`src/rtl/imem_fetch_ctrl.sv`:
```
// imem_fetch_ctrl
// Instruction-fetch sequencer between the PC/branch logic and the
// instruction ROM. It issues sequential fetch addresses and captures the
// ROM's single-cycle read data into a 2-entry buffer. Instructions go to
// decode over a valid/ready handshake. Redirects flush all older work, and
// halt stops new issues while the buffer drains.

module imem_fetch_ctrl #(
  parameter int                    ADDR_WIDTH = 32,
  parameter int                    DATA_WIDTH = 32,
  parameter logic [ADDR_WIDTH-1:0] RESET_PC   = '0
) (
  input  logic                  clk,
  input  logic                  rst_n,

  output logic                  imem_ena,
  output logic [ADDR_WIDTH-1:0] imem_addr,
  input  logic [DATA_WIDTH-1:0] imem_dout,

  input  logic                  redirect_valid,
  input  logic [ADDR_WIDTH-1:0] redirect_pc,
  input  logic                  halt,

  output logic                  inst_valid,
  input  logic                  inst_ready,
  output logic [DATA_WIDTH-1:0] inst,
  output logic [ADDR_WIDTH-1:0] inst_pc
);

  localparam logic [ADDR_WIDTH-1:0] PC_STEP = ADDR_WIDTH'(DATA_WIDTH / 8);

  // Fetch pointer and the address of the read currently in flight
  logic [ADDR_WIDTH-1:0] pc;
  logic [ADDR_WIDTH-1:0] inflight_pc;
  logic                  inflight;

  // Two-entry buffer of {pc, instruction}
  logic [ADDR_WIDTH-1:0] fifo_pc   [2];
  logic [DATA_WIDTH-1:0] fifo_inst [2];
  logic                  rd_ptr;
  logic                  wr_ptr;
  logic [1:0]            count;

  // Handshake and issue bookkeeping
  logic                  pop;
  logic                  push;
  logic                  issue;
  logic [1:0]            occupancy;
  logic [1:0]            occ_after_pop;

  // Decode handshake, issue credit and ROM request; the issue is forced off
  // while rst_n is low so the ROM sees no request during reset
  always_comb begin
    inst_valid    = (count != 2'd0);
    pop           = inst_valid & inst_ready;
    push          = inflight & ~redirect_valid;
    occupancy     = count + {1'b0, inflight};
    occ_after_pop = occupancy - {1'b0, pop};
    issue         = rst_n & ~halt &
                    (redirect_valid | (occ_after_pop < 2'd2));
    imem_ena      = issue;
    imem_addr     = redirect_valid ? redirect_pc : pc;
    inst          = '0;
    inst_pc       = '0;
    if (inst_valid) begin
      inst    = fifo_inst[rd_ptr];
      inst_pc = fifo_pc[rd_ptr];
    end
  end

  // Fetch pointer: advance past whatever was issued, or park on a redirect
  // target when halt prevents issuing it right away
  always_ff @(posedge clk or negedge rst_n) begin
    if (!rst_n) begin
      pc          <= RESET_PC;
      inflight    <= 1'b0;
      inflight_pc <= RESET_PC;
    end else begin
      inflight <= issue;
      if (issue) begin
        inflight_pc <= imem_addr;
        pc          <= imem_addr + PC_STEP;
      end else if (redirect_valid) begin
        pc <= redirect_pc;
      end
    end
  end

  // Buffer pointers and occupancy; a redirect discards everything buffered
  // along with the read data arriving in the same cycle
  always_ff @(posedge clk or negedge rst_n) begin
    if (!rst_n) begin
      rd_ptr <= 1'b0;
      wr_ptr <= 1'b0;
      count  <= 2'd0;
    end else if (redirect_valid) begin
      rd_ptr <= 1'b0;
      wr_ptr <= 1'b0;
      count  <= 2'd0;
    end else begin
      if (push) begin
        wr_ptr <= ~wr_ptr;
      end
      if (pop) begin
        rd_ptr <= ~rd_ptr;
      end
      count <= count + {1'b0, push} - {1'b0, pop};
    end
  end

  // Buffer storage captures the ROM data, which exists for one cycle only
  always_ff @(posedge clk) begin
    if (push) begin
      fifo_pc[wr_ptr]   <= inflight_pc;
      fifo_inst[wr_ptr] <= imem_dout;
    end
  end

endmodule

```
`config.mk`:
```
export PLATFORM = ihp-sg13g2
export DESIGN_NAME = imem_fetch_ctrl
export DESIGN_NICKNAME = d
export VERILOG_FILES = /design/src/rtl/imem_fetch_ctrl.sv
export SDC_FILE = /design/constraint.sdc
export NUM_CORES = 1
export LEC_CHECK = 0
export BUFFER_PORTS_ARGS = -buffer_cell sg13g2_buf_2
export CORE_MARGIN = 20
export CORE_UTILIZATION = 35
export DETAILED_ROUTE_END_ITERATION = 8
export PLACE_DENSITY_LB_ADDON = 0.12
export REMOVE_ABC_BUFFERS = 1
export SYNTH_ARGS = -nofsm -noshare
export SYNTH_HDL_FRONTEND = slang
export SYNTH_SLANG_ARGS = --single-unit
```
`constraint.sdc`:
```
create_clock -name clk -period 4.5 [get_ports clk]
set_input_delay 0.9 -clock clk [delete_from_list [all_inputs] [get_ports clk]]
set_output_delay 0.9 -clock clk [all_outputs]
set_load 0.05 [all_outputs]
```
* After elaboration in Yosys (flattened, before gate mapping) *
Memory sizes are Yosys's and may differ from the RTL's.
Cells that the tools add are included.

cells by class
  $add $sub $neg = 5
  $lt $le $gt $ge = 1
  mux-type cells = 11
  bitwise logic cells = 9
  reductions and logical operators = 3

operators with widths
  operator                                                         number
  32-bit two-way mux                                               4
  32-bit by 3-bit adder with 32-bit output, second input constant  1
  1-bit two-way mux                                                6
  2-bit nonzero test                                               3
  2-bit by 1-bit adder with 2-bit output                           2
  1-bit AND                                                        4
  1-bit NOT                                                        4
  2-bit by 1-bit subtractor with 2-bit output                      2
  2-bit < comparator, second input constant                        1
  2-bit two-way mux                                                1
  1-bit OR                                                         1

word-level totals
  flip-flop bits (word level) = 69
  memory bits (writable) = 128
  word-level logic and storage cells = 37
  memories = 2

memory list
  memory     depth  width  read ports  clocked after memory_dff  write ports  line  source
  fifo_inst  2      32     1           0                         1            39    logic [DATA_WIDTH-1:0] fifo_inst [2];
  fifo_pc    2      32     1           0                         1            38    logic [ADDR_WIDTH-1:0] fifo_pc [2];

* Depth between registers and ports, before layout *
Gate-level depths: netlist of run 1.

  word-level depth = 7
  depth in mapped cells = 9
  mapped depth without buffers = 6

* Worst setup path before layout of run 1 *
No wires, ideal clock.

  kind = input to output
  from = input port redirect_valid
  to = output port imem_addr[27]
  arrival = 1.873 ns
  required time = 3.600 ns
  slack = 1.727 ns
  stages = 6
  path buffers = 5
  path through = buf_16 -> buf_4 -> buf_2 -> buf_2 -> buf_1 -> mux2_1

on the way
  word-level cells in the longest chain between the ends = 1

ends and longest elaborated chain
  item                line  source
  start: declaration  20    input logic redirect_valid,
  32-bit two-way mux  --
  end: declaration    17    output logic [ADDR_WIDTH-1:0] imem_addr,

No other way between the ends.

* Worst setup path in the final report of run 1 *
  from = input port redirect_valid
  to = output port imem_addr[4]

Same word-level chain as after synthesis.

==> flow_metrics.py, run 1 <==
metrics = {
    "timing": {
        "fin_hold_ws_ps": 282,
        "min_period_over_period": 0.685,
        "max_freq_mhz": 324,
        "post-route-worst-setup-slack_ps": 1420,
        "final_max_slew_viol_count": 0,
        "max_slew.worst_pin.slew_ps": 492,
        "skew_ps": 13.8,
        "timing.slew.headroom": 0.804,
        "setup_viol": 0,
        "drv_fanout": 1,
        "finalHoldViolCount": 0,
        "rsz0062_at_grt": "no",
        "period_minus_slack_ps": 3080,
    },
    "run": {
        "drv_cap": 0,
    },
    "min_path": {
        "hp-start": "fifo_pc[1][2]",
        "min_path_type": "flip-flop to flip-flop",
    },
    "grt": {
        "grt_first_pass_wirelength_um": 50400,
        "grt_usage": 0.0668,
        "grt_max_degree": 17,
        "grt_pass1_vias": 7087,
        "antenna_found_initial": 0,
        "grt_overflow_total": 0,
    },
    "cts": {
        "cts_tree": "built",
        "cts_hold_buffers": 0,
        "clk_pin_slew_worst_paths_ps": 30,
        "ctsLongestPathBuffers": 3,
        "clock-root-buffer": "buf_8",
        "htreeDepth": 5,
        "insertion_delay_ps": 380,
        "cts_sinks": 197,
        "post_cts.resized_instances": 0,
        "cts_setup_buffers": 0,
        "cts_made_buffers": 49,
    },
    "setup_path": {
        "crit_chain": "buf_2 > buf_1 > buf_1 > buf_1 > buf_1 > mux2_1 > buf_2",
        "startpoint_type": "input pin",
        "worst-path-buf-inv": 6,
        "critPathLaunch": "redirect_valid",
        "cp_max_fo": 8,
        "cp.arrival_ps": 2180,
        "critPathSlowestCell": "mux2_1",
        "timing_worst_setup_path_type": "input pin to output port",
        "setup.worst_path.end_class": "output port",
        "crit_family": "buffers and inverters",
        "crit_cells": 7,
        "max_stage_delay_ps": 240,
        "path_common_cell": "buf_1",
        "crit_required_ps": 3600,
        "r2r_end": "inflight_pc[28]",
        "r2r_start": "inflight",
        "reg2regPathDepth": 9,
        "rrSetupSlack_ps": 2340,
        "worstSetupEndpoint": "imem_addr[4]",
    },
    "die": {
        "n_tap_cell": 0,
        "start_util": 0.361,
        "die_x_um": 258,
        "dieArea_um2": 66500,
        "die_h_um": 258,
        "core_area_um2": 46000,
        "num_rows": 56,
        "ioPinCount": 167,
    },
    "synthesis": {
        "synth_simple_gate_area_frac": 0.114,
        "ys_warn_count": 1,
        "synth-seq-cells": 197,
        "synth_area_leaders": "dfrbpq_1 (58%), mux2_1 (19%), a21oi_1 (4.3%), nand2_1 (4.2%), nand2b_1 (3.8%)",
        "yosys.area.top_type": "dfrbpq_1",
        "synth_top_area_frac": 0.581,
        "yosysSeqAreaShare": 0.581,
        "synthMuxAreaShare": 0.194,
        "syn_inst": 790,
        "synth_xor_area_frac": 0.0192,
        "synth_area_um2": 16600,
        "synth_comb_area_leader": "multiplexers",
        "yosysUniqueCellTypes": 30,
        "synth.avg_cell_area_um2": 21.0,
        "synth_compound_area_frac": 0.0585,
    },
    "placement": {
        "gp_congestion": 0.522,
        "dpl_cell_area_um2": 19100,
        "io_buffers": 166,
        "place_inst": 1105,
        "dp_slack_ps": 1350,
        "hpwl_um": 26100,
    },
    "finish": {
        "instances_no_fill": 1159,
        "mostFrequentLayoutCell": "dfrbpq_1",
        "diodes": 0,
        "drive_gt1_frac": 0.192,
        "mostFrequentLayoutCells": "dfrbpq_1 (197), mux2_1 (178), buf_2 (167)",
        "syn_to_final_growth_pct": 24.3,
        "design_area_um2": 20700,
        "nets": 1225,
    },
    "routing": {
        "via_per_inst": 5.42,
        "dr.pass1.iters": 4,
        "num_vias": 6277,
        "detail_route.wl_per_cell_um": 28.9,
        "drtAntennaViolNets": 0,
        "drt_iter0_drc": 159,
        "drcViolationCount": 0,
        "routed_wl_um": 33500,
    },
    "power": {
        "vdd_drop_max_v": 0.00238,
        "p_per_area_nw_per_um2": 291,
        "p_leak_nw": 1710,
    },
    "status": {
        "outcome": "finished, violations left",
        "violations": "fanout limit",
    },
}
==> report_power, final <==
part           switching [W]  internal, W
sequential          0.000204      0.00318
clock               0.000543      0.00106
combinational       0.000528     0.000489
==> tightest hold or removal path, cell delays in order, from the launching register on <==
cell and delay [ps]:
dfrbpq_1 170, nand2_1 40, o21ai_1 40
==> through the flow <==
step / total power (W) / TNS (ps) / util
2_1_floorplan: 0.00418 / -159 / -
3_3_place_gp: 0.00443 / 0 / 0.415
6_report: 0.00600 / 0 / 0.449
3_5_place_dp: 0.00444 / 0 / 0.415
5_1_grt: 0.00626 / 0 / 0.449
4_1_cts: 0.00606 / 0 / 0.449
==> synthesized netlist by cell type <==
library cell,number
a21o_1,5
buf_16,1
nand4_1,6
nand2b_2,1
o21ai_1,18
dfrbpq_1,197
nand2_1,96
xnor2_1,14
nor2_1,8
nand3b_1,1
nor4_2,3
nand2_2,1
nand3_1,15
inv_1,12
and2_1,6
and3_1,2
nor3_1,5
a21o_2,1
a221oi_1,1
nor2b_1,6
mux2_1,178
tiehi,1
buf_1,42
buf_2,9
a21oi_1,79
and4_1,1
buf_4,2
buf_8,1
xor2_1,8
nand2b_1,70
==> kinds of logic (layout without fill, tap and decap cells) <==
group / count (synthesis) / after routing
buffers and inverters: 67 / 309
AOI/OAI and AO/OA: 104 / 104
xor gates and xnor gates: 22 / 22
other: 1 / 128
DFF: 197 / 197
muxes: 178 / 178
and+or+nand+nor: 221 / 221
==> worst min path at each step <==
stage               cells past startpoint  slack (ps)            end
finish                                  2         280  fifo_pc[1][2]
global route                            2         300  fifo_pc[1][2]
CTS                                     2         280  fifo_pc[1][2]
detailed placement                      2         280  fifo_pc[1][2]
global placement                        2         280  fifo_pc[1][2]
floorplan                               2         260  fifo_pc[1][2]
==> layer usage <==
metal	wire [um]	track usage	part of all wire	vias up
Metal4	111	0	0.0033	0
Metal5	0	0	0	-
Metal3	16700	0.120	0.50	18
Metal1	-	-	-	3458
Metal2	16700	0.150	0.50	2801
==> flip-flops by register name (all words and copies together) (netlist names) <==
signal / cells
wr_ptr: 1
rd_ptr: 1
inflight_pc: 32
count: 2
pc: 32
inflight: 1
fifo_pc: 64
fifo_inst: 64
==> layout make-up <==
cell class              instances  area [um^2]
flip-flops and latches        197         9650
fillers                      2731        25400
multi-input cells             525         6410
tie cells                     128          929
inverters                      12         65.3
clock buffers                  49         1500
clock inverters                 5         27.2
repair buffers                243         2070
No activity file was read; power rests on OpenSTA's default activity.
==> inputs of run 2 (changes only) <==
- clock period: 4.5 -> 3.2 ns (I/O delays scaled with it)
==> run 2 against run 1 <==
Sequential share of layout area shrank 0.16 points. Clock skew shrank 6.4 ps. Largest cell class unchanged. Combinational power rose by 41%. The flow still finishes with violations (fanout limit). Non-clock buffer count rose by 9. Utilization grew 0.16 points. Count of clock-buffer cells in the layout unchanged. Sequential cell count stayed put. Register-to-register slack worse by 1000 ps. Setup slack got worse by 660 ps. Sequential power rose by 41%.
==> flow_metrics.py, run 2 (synthesis gave the netlist of run 1 again) <==
metrics = {
    "cts": {
        "insertion_delay_ps": 370,
        "clock-root-buffer": "buf_8",
        "cts_hold_buffers": 0,
        "ctsLongestPathBuffers": 3,
        "cts_tree": "built",
        "cts_sinks": 197,
        "post_cts.resized_instances": 0,
        "cts_made_buffers": 49,
        "cts_setup_buffers": 0,
        "htreeDepth": 5,
        "clk_pin_slew_worst_paths_ps": 30,
    },
    "grt": {
        "antenna_found_initial": 0,
        "grt_overflow_total": 0,
        "grt_first_pass_wirelength_um": 50600,
        "grt_usage": 0.0673,
        "grt_max_degree": 17,
        "grt_pass1_vias": 7119,
    },
    "die": {
        "ioPinCount": 167,
        "core_area_um2": 46000,
        "die_x_um": 258,
        "dieArea_um2": 66500,
        "start_util": 0.361,
        "n_tap_cell": 0,
        "num_rows": 56,
        "die_h_um": 258,
    },
    "routing": {
        "dr_wl_metal3_um": 16500,
        "drtAntennaViolNets": 0,
        "drt_iter0_drc": 150,
        "routed_wl_um": 33500,
        "dr_wl_metal4_um": 71,
        "metal2Wirelength_um": 16900,
        "via_per_inst": 5.41,
        "num_vias": 6318,
        "dr.pass1.iters": 4,
        "drcViolationCount": 0,
        "detail_route.wl_per_cell_um": 28.7,
    },
    "setup_path": {
        "crit_chain": "buf_2 > buf_1 > buf_1 > buf_1 > mux2_1 > buf_2",
        "timing_worst_setup_path_type": "input pin to output port",
        "max_stage_delay_ps": 260,
        "critPathSlowestCell": "mux2_1",
        "reg2regPathDepth": 8,
        "setup.worst_path.end_class": "output port",
        "cp.arrival_ps": 1800,
        "startpoint_type": "input pin",
        "r2r_start": "inflight",
        "rrSetupSlack_ps": 1310,
        "r2r_end": "inflight_pc[28]",
        "cp_max_fo": 8,
        "path_common_cell": "buf_1",
        "crit_required_ps": 2560,
    },
    "placement": {
        "gp_congestion": 0.525,
        "hpwl_um": 26400,
        "io_buffers": 166,
        "place_inst": 1114,
        "dp_slack_ps": 725,
    },
    "power": {
        "p_sw_frac": 0.213,
        "p_comb_frac": 0.170,
        "vdd_drop_max_v": 0.00659,
        "pwr-share-clk": 0.266,
        "p_leak_nw": 1710,
        "power_switching_w": 0.00180,
        "p_seq_frac": 0.564,
        "p_int_w": 0.00665,
        "p_per_area_nw_per_um2": 408,
    },
    "finish": {
        "mostFrequentLayoutCell": "dfrbpq_1",
        "mostFrequentLayoutCells": "dfrbpq_1 (197), mux2_1 (178), buf_2 (171)",
        "syn_to_final_growth_pct": 24.7,
        "fill_cells": 2751,
        "drive_gt1_frac": 0.193,
        "nets": 1234,
        "instances_no_fill": 1168,
        "multi_input_area_um2": 6410,
        "regArea_um2": 9650,
        "diodes": 0,
        "reg_top3": "fifo_inst (64), fifo_pc (64)",
    },
    "timing": {
        "final_max_slew_viol_count": 0,
        "max_slew.worst_pin.slew_ps": 446,
        "skew_ps": 7.38,
        "finalHoldViolCount": 0,
        "fin_hold_ws_ps": 286,
        "rsz0062_at_grt": "no",
        "max_freq_mhz": 410,
        "fin_tns_setup_ps": 0,
        "min_period_over_period": 0.763,
        "period_minus_slack_ps": 2440,
        "post-route-worst-setup-slack_ps": 759,
        "drv_fanout": 1,
        "timing.slew.headroom": 0.822,
        "setup_viol": 0,
    },
    "status": {
        "outcome": "finished, violations left",
        "violations": "fanout limit",
    },
    "min_path": {
        "min_delay_path_depth": 2,
        "hold_path_end": "fifo_pc[1][2]",
        "hp-start": "fifo_pc[1][2]",
        "min_path_type": "flip-flop to flip-flop",
    },
    "run": {
        "drv_cap": 0,
    },
}
==> run 2: per-stage QoR <==
| step | util | power, W | area (um^2) |
|---|---|---|---|
| finish | 0.450 | 0.00845 | 20700 |
| global route | 0.450 | 0.00881 | 20700 |
| CTS | 0.450 | 0.00853 | 20700 |
| detailed placement | 0.417 | 0.00625 | 19200 |
| global placement | 0.417 | 0.00623 | 19200 |
| floorplan | - | 0.00587 | 17100 |
==> run 2: power by group through the flow <==
stage	registers [W]	logic [W]	clock network, W
finish	0.00476	0.00144	0.00225
global route	0.00484	0.00158	0.00240
CTS	0.00477	0.00146	0.00230
detailed placement	0.00480	0.00145	0
global placement	0.00479	0.00144	0
floorplan	0.00471	0.00117	0
==> run 2: critical path, delay by kind of cell <==
family	cells	cell delay, ps
muxes	1	260
buffers and inverters	5	880
==> run 2: cell type report <==
cell class	instances	share of cell area
clock buffer	49	0.0726
clock inverter	5	0.00131
inverter	12	0.00315
multi-input combinational	525	0.309
sequential	197	0.466
tie	128	0.0448
timing repair buffer	252	0.103
==> run 2: routing by layer <==
metal   vias to the layer above  share of wire  GRT usage
Metal4                        2         0.0021          0
Metal1                     3484              -          -
Metal3                       14           0.49      0.120
Metal5                        -        0.00072          0
Metal2                     2818           0.50      0.151
==> run 2: how the worst max path moves through the flow <==
stage / start / end / slack (ps) / cells past startpoint
2_1_floorplan: redirect_valid / fifo_inst[0][0] / -1010 / 2
3_3_place_gp: redirect_valid / pc[23] / 710 / 9
3_5_place_dp: redirect_valid / pc[27] / 720 / 10
4_1_cts: redirect_valid / imem_addr[17] / 750 / 6
5_1_grt: count[1] / inst[30] / 630 / 6
6_report: redirect_valid / imem_addr[17] / 760 / 6
==> inputs of run 3 (changes only) <==
- ABC_AREA: default -> 1
- clock period: 3.2 -> 2 ns (I/O delays scaled with it)
==> run 3 against run 2 <==
Via count is 21% higher. Synthesized area is 1.1% higher. Design area is 4.1% higher. Die area is 0.89% higher. Clock power is 60% higher. The run still ends with fanout limit unresolved. Synthesized cell count is 35% higher. Critical path depth is 3 higher. Clock skew is 0.89 ps lower. Routed wire length is 3.4% higher. Largest cell class unchanged. Count of clock-buffer cells in the layout stayed put. Total power is 36% higher.
==> flow_metrics.py, run 3 <==
metrics = {
    "die": {
        "start_util": 0.356,
        "num_rows": 57,
        "dieArea_um2": 67100,
        "core_area_um2": 47200,
        "die_h_um": 259,
        "die_x_um": 259,
        "ioPinCount": 167,
        "n_tap_cell": 0,
    },
    "routing": {
        "dr.pass1.iters": 4,
        "drtAntennaViolNets": 0,
        "via_per_inst": 5.04,
        "routed_wl_um": 34700,
        "dr_wl_metal3_um": 16200,
        "drcViolationCount": 0,
        "dr_wl_metal4_um": 73,
        "drt_iter0_drc": 245,
        "num_vias": 7670,
        "metal2Wirelength_um": 18400,
        "detail_route.wl_per_cell_um": 22.8,
    },
    "synthesis": {
        "synth.avg_cell_area_um2": 15.7,
        "ys_dominant_reg_cell": "dfrbpq_1",
        "yosysSeqAreaShare": 0.575,
        "syn_inst": 1070,
        "yosys.area.top_type": "dfrbpq_1",
        "yosysUniqueCellTypes": 28,
        "yosys-top-cells-count": "o21ai_1 (222), dfrbpq_1 (197), nand2_1 (172)",
        "synth.most_common_cell": "o21ai_1",
        "ys_warn_count": 1,
        "synth_area_um2": 16800,
        "synth_area_leaders": "dfrbpq_1 (57%), o21ai_1 (12%), nand2_1 (7.4%), inv_1 (5.5%), a21oi_1 (4.2%)",
        "synth_top_area_frac": 0.575,
        "synth-seq-cells": 197,
    },
    "timing": {
        "min_period_over_period": 0.912,
        "fin_hold_ws_ps": 227,
        "skew_ps": 6.49,
        "max_slew.worst_pin.slew_ps": 247,
        "rsz0062_at_grt": "no",
        "period_minus_slack_ps": 1820,
        "setup_viol": 0,
        "final_max_slew_viol_count": 0,
        "fin_tns_setup_ps": 0,
        "timing.slew.headroom": 0.902,
        "drv_fanout": 1,
        "finalHoldViolCount": 0,
        "max_freq_mhz": 548,
    },
    "setup_path": {
        "timing_worst_setup_path_type": "input pin to output port",
        "cp.arrival_ps": 1420,
        "cp_max_fo": 7,
        "crit_required_ps": 1600,
        "setup.worst_path.end_class": "output port",
        "startpoint_type": "input pin",
        "rrSetupSlack_ps": 260,
    },
    "grt": {
        "grt_first_pass_wirelength_um": 53700,
        "grt_pass1_vias": 8463,
        "grt_usage": 0.0686,
        "grt_max_degree": 17,
        "antenna_found_initial": 0,
        "grt_overflow_total": 0,
    },
    "power": {
        "vdd_drop_max_v": 0.00714,
        "power_w": 0.0115,
        "p_leak_nw": 1710,
        "p_per_area_nw_per_um2": 532,
    },
    "finish": {
        "design_area_um2": 21600,
        "nets": 1588,
        "drive_gt1_frac": 0.173,
        "reg_top3": "fifo_inst (64), fifo_pc (64)",
        "multi_input_area_um2": 5650,
        "fill_cells": 2930,
        "mostFrequentLayoutCell": "o21ai_1",
        "final_util": 0.458,
        "mostFrequentLayoutCells": "o21ai_1 (222), dfrbpq_1 (196), buf_2 (176)",
        "diodes": 0,
        "syn_to_final_growth_pct": 28.5,
        "regArea_um2": 9650,
    },
    "placement": {
        "gp_congestion": 0.521,
        "hpwl_um": 27600,
        "dpl_cell_area_um2": 20000,
        "io_buffers": 166,
    },
    "cts": {
        "ctsLongestPathBuffers": 3,
        "insertion_delay_ps": 370,
        "clock-root-buffer": "buf_8",
        "clk_pin_slew_worst_paths_ps": 30,
        "cts_sinks": 197,
        "cts_tree": "built",
        "htreeDepth": 5,
        "cts_made_buffers": 49,
    },
    "run": {
        "drv_cap": 0,
    },
    "status": {
        "violations": "fanout limit",
        "outcome": "finished, violations left",
    },
    "min_path": {
        "min_path_type": "input pin to flip-flop",
    },
}
run 3: cell types whose count changed in the layout (fill, tap and decap cells not counted), sizes merged, moves of 3 or more:
cell | before | now
xnor2 | 14 | 17
nand2 | 97 | 175
nor2 | 8 | 48
a21o | 6 | 0
mux2 | 178 | 5
o21ai | 18 | 222
nor3 | 5 | 9
and2 | 6 | 0
nand2b | 71 | 57
xor2 | 8 | 3
inv | 17 | 175
nand3 | 15 | 8
nand4 | 6 | 3
buf | 301 | 388
run 3: where the power goes:
| part | switching, W | internal (W) |
|---|---|---|
| Clock | 0.00121 | 0.00238 |
| Combinational | 0.000852 | 0.000479 |
| Sequential | 0.000233 | 0.00632 |
run 3: area by class of cell:
| class | count | share of cell area |
|---|---|---|
| clock buffers | 49 | 0.0697 |
| clock inverters | 5 | 0.00126 |
| inverters | 170 | 0.0430 |
| multi-input cells | 634 | 0.262 |
| flip-flops and latches | 197 | 0.447 |
| tie cells | 128 | 0.0431 |
| repair buffers | 339 | 0.134 |
run 3: path summary, 6_finish.rpt:
check                                    to        startpoint  cells after the start
setup / recovery              imem_addr[21]    redirect_valid                      9
hold / removal             fifo_inst[0][18]     imem_dout[18]                      3
setup reg to reg                     pc[27]          count[0]                     17
hold reg to reg            fifo_inst[1][12]  fifo_inst[1][12]                      2
max in group asynchronous            pc[26]             rst_n                      5
min in group asynchronous             pc[4]             rst_n                      1
run 3: what timing repair did:
action	4_1_cts	5_1_grt
pin swaps	0	0
gates resized for setup	1	4
hold buffers	0	0
setup buffers	0	0
setup endpoints to repair	13	18
run 3: logic make-up after synthesis:
family / Yosys count / synth area share
simple gates: 309 / 0.151
compound gates: 300 / 0.162
xor+xnor: 20 / 0.0173
mux: 5 / 0.00551
buf+inv: 238 / 0.0885
other cells: 1 / 0.000432
flops: 197 / 0.575
run 3: per-layer routing:
layer,vias to the layer above,GRT usage,part of all wire
Metal1,4311,-,-
Metal5,-,0,0
Metal3,20,0.119,0.47
Metal2,3339,0.159,0.53
Metal4,0,0,0.0021
run 3: stage by stage:
step | worst slack, ps | std cells
after floorplan | -622 | 1129
after global placement | -26.2 | 1468
after detailed placement | -72.9 | 1468
after CTS | 38.2 | 1522
after global routing | 2.83 | 1522
final | 177 | 1522
run 3: worst max-delay path, stage by stage:
cell      delay [ps]
buf_2            120
buf_1            110
buf_4            120
buf_1            150
nor2_1            60
nand2b_2         110
buf_1            130
inv_1             60
buf_2            150
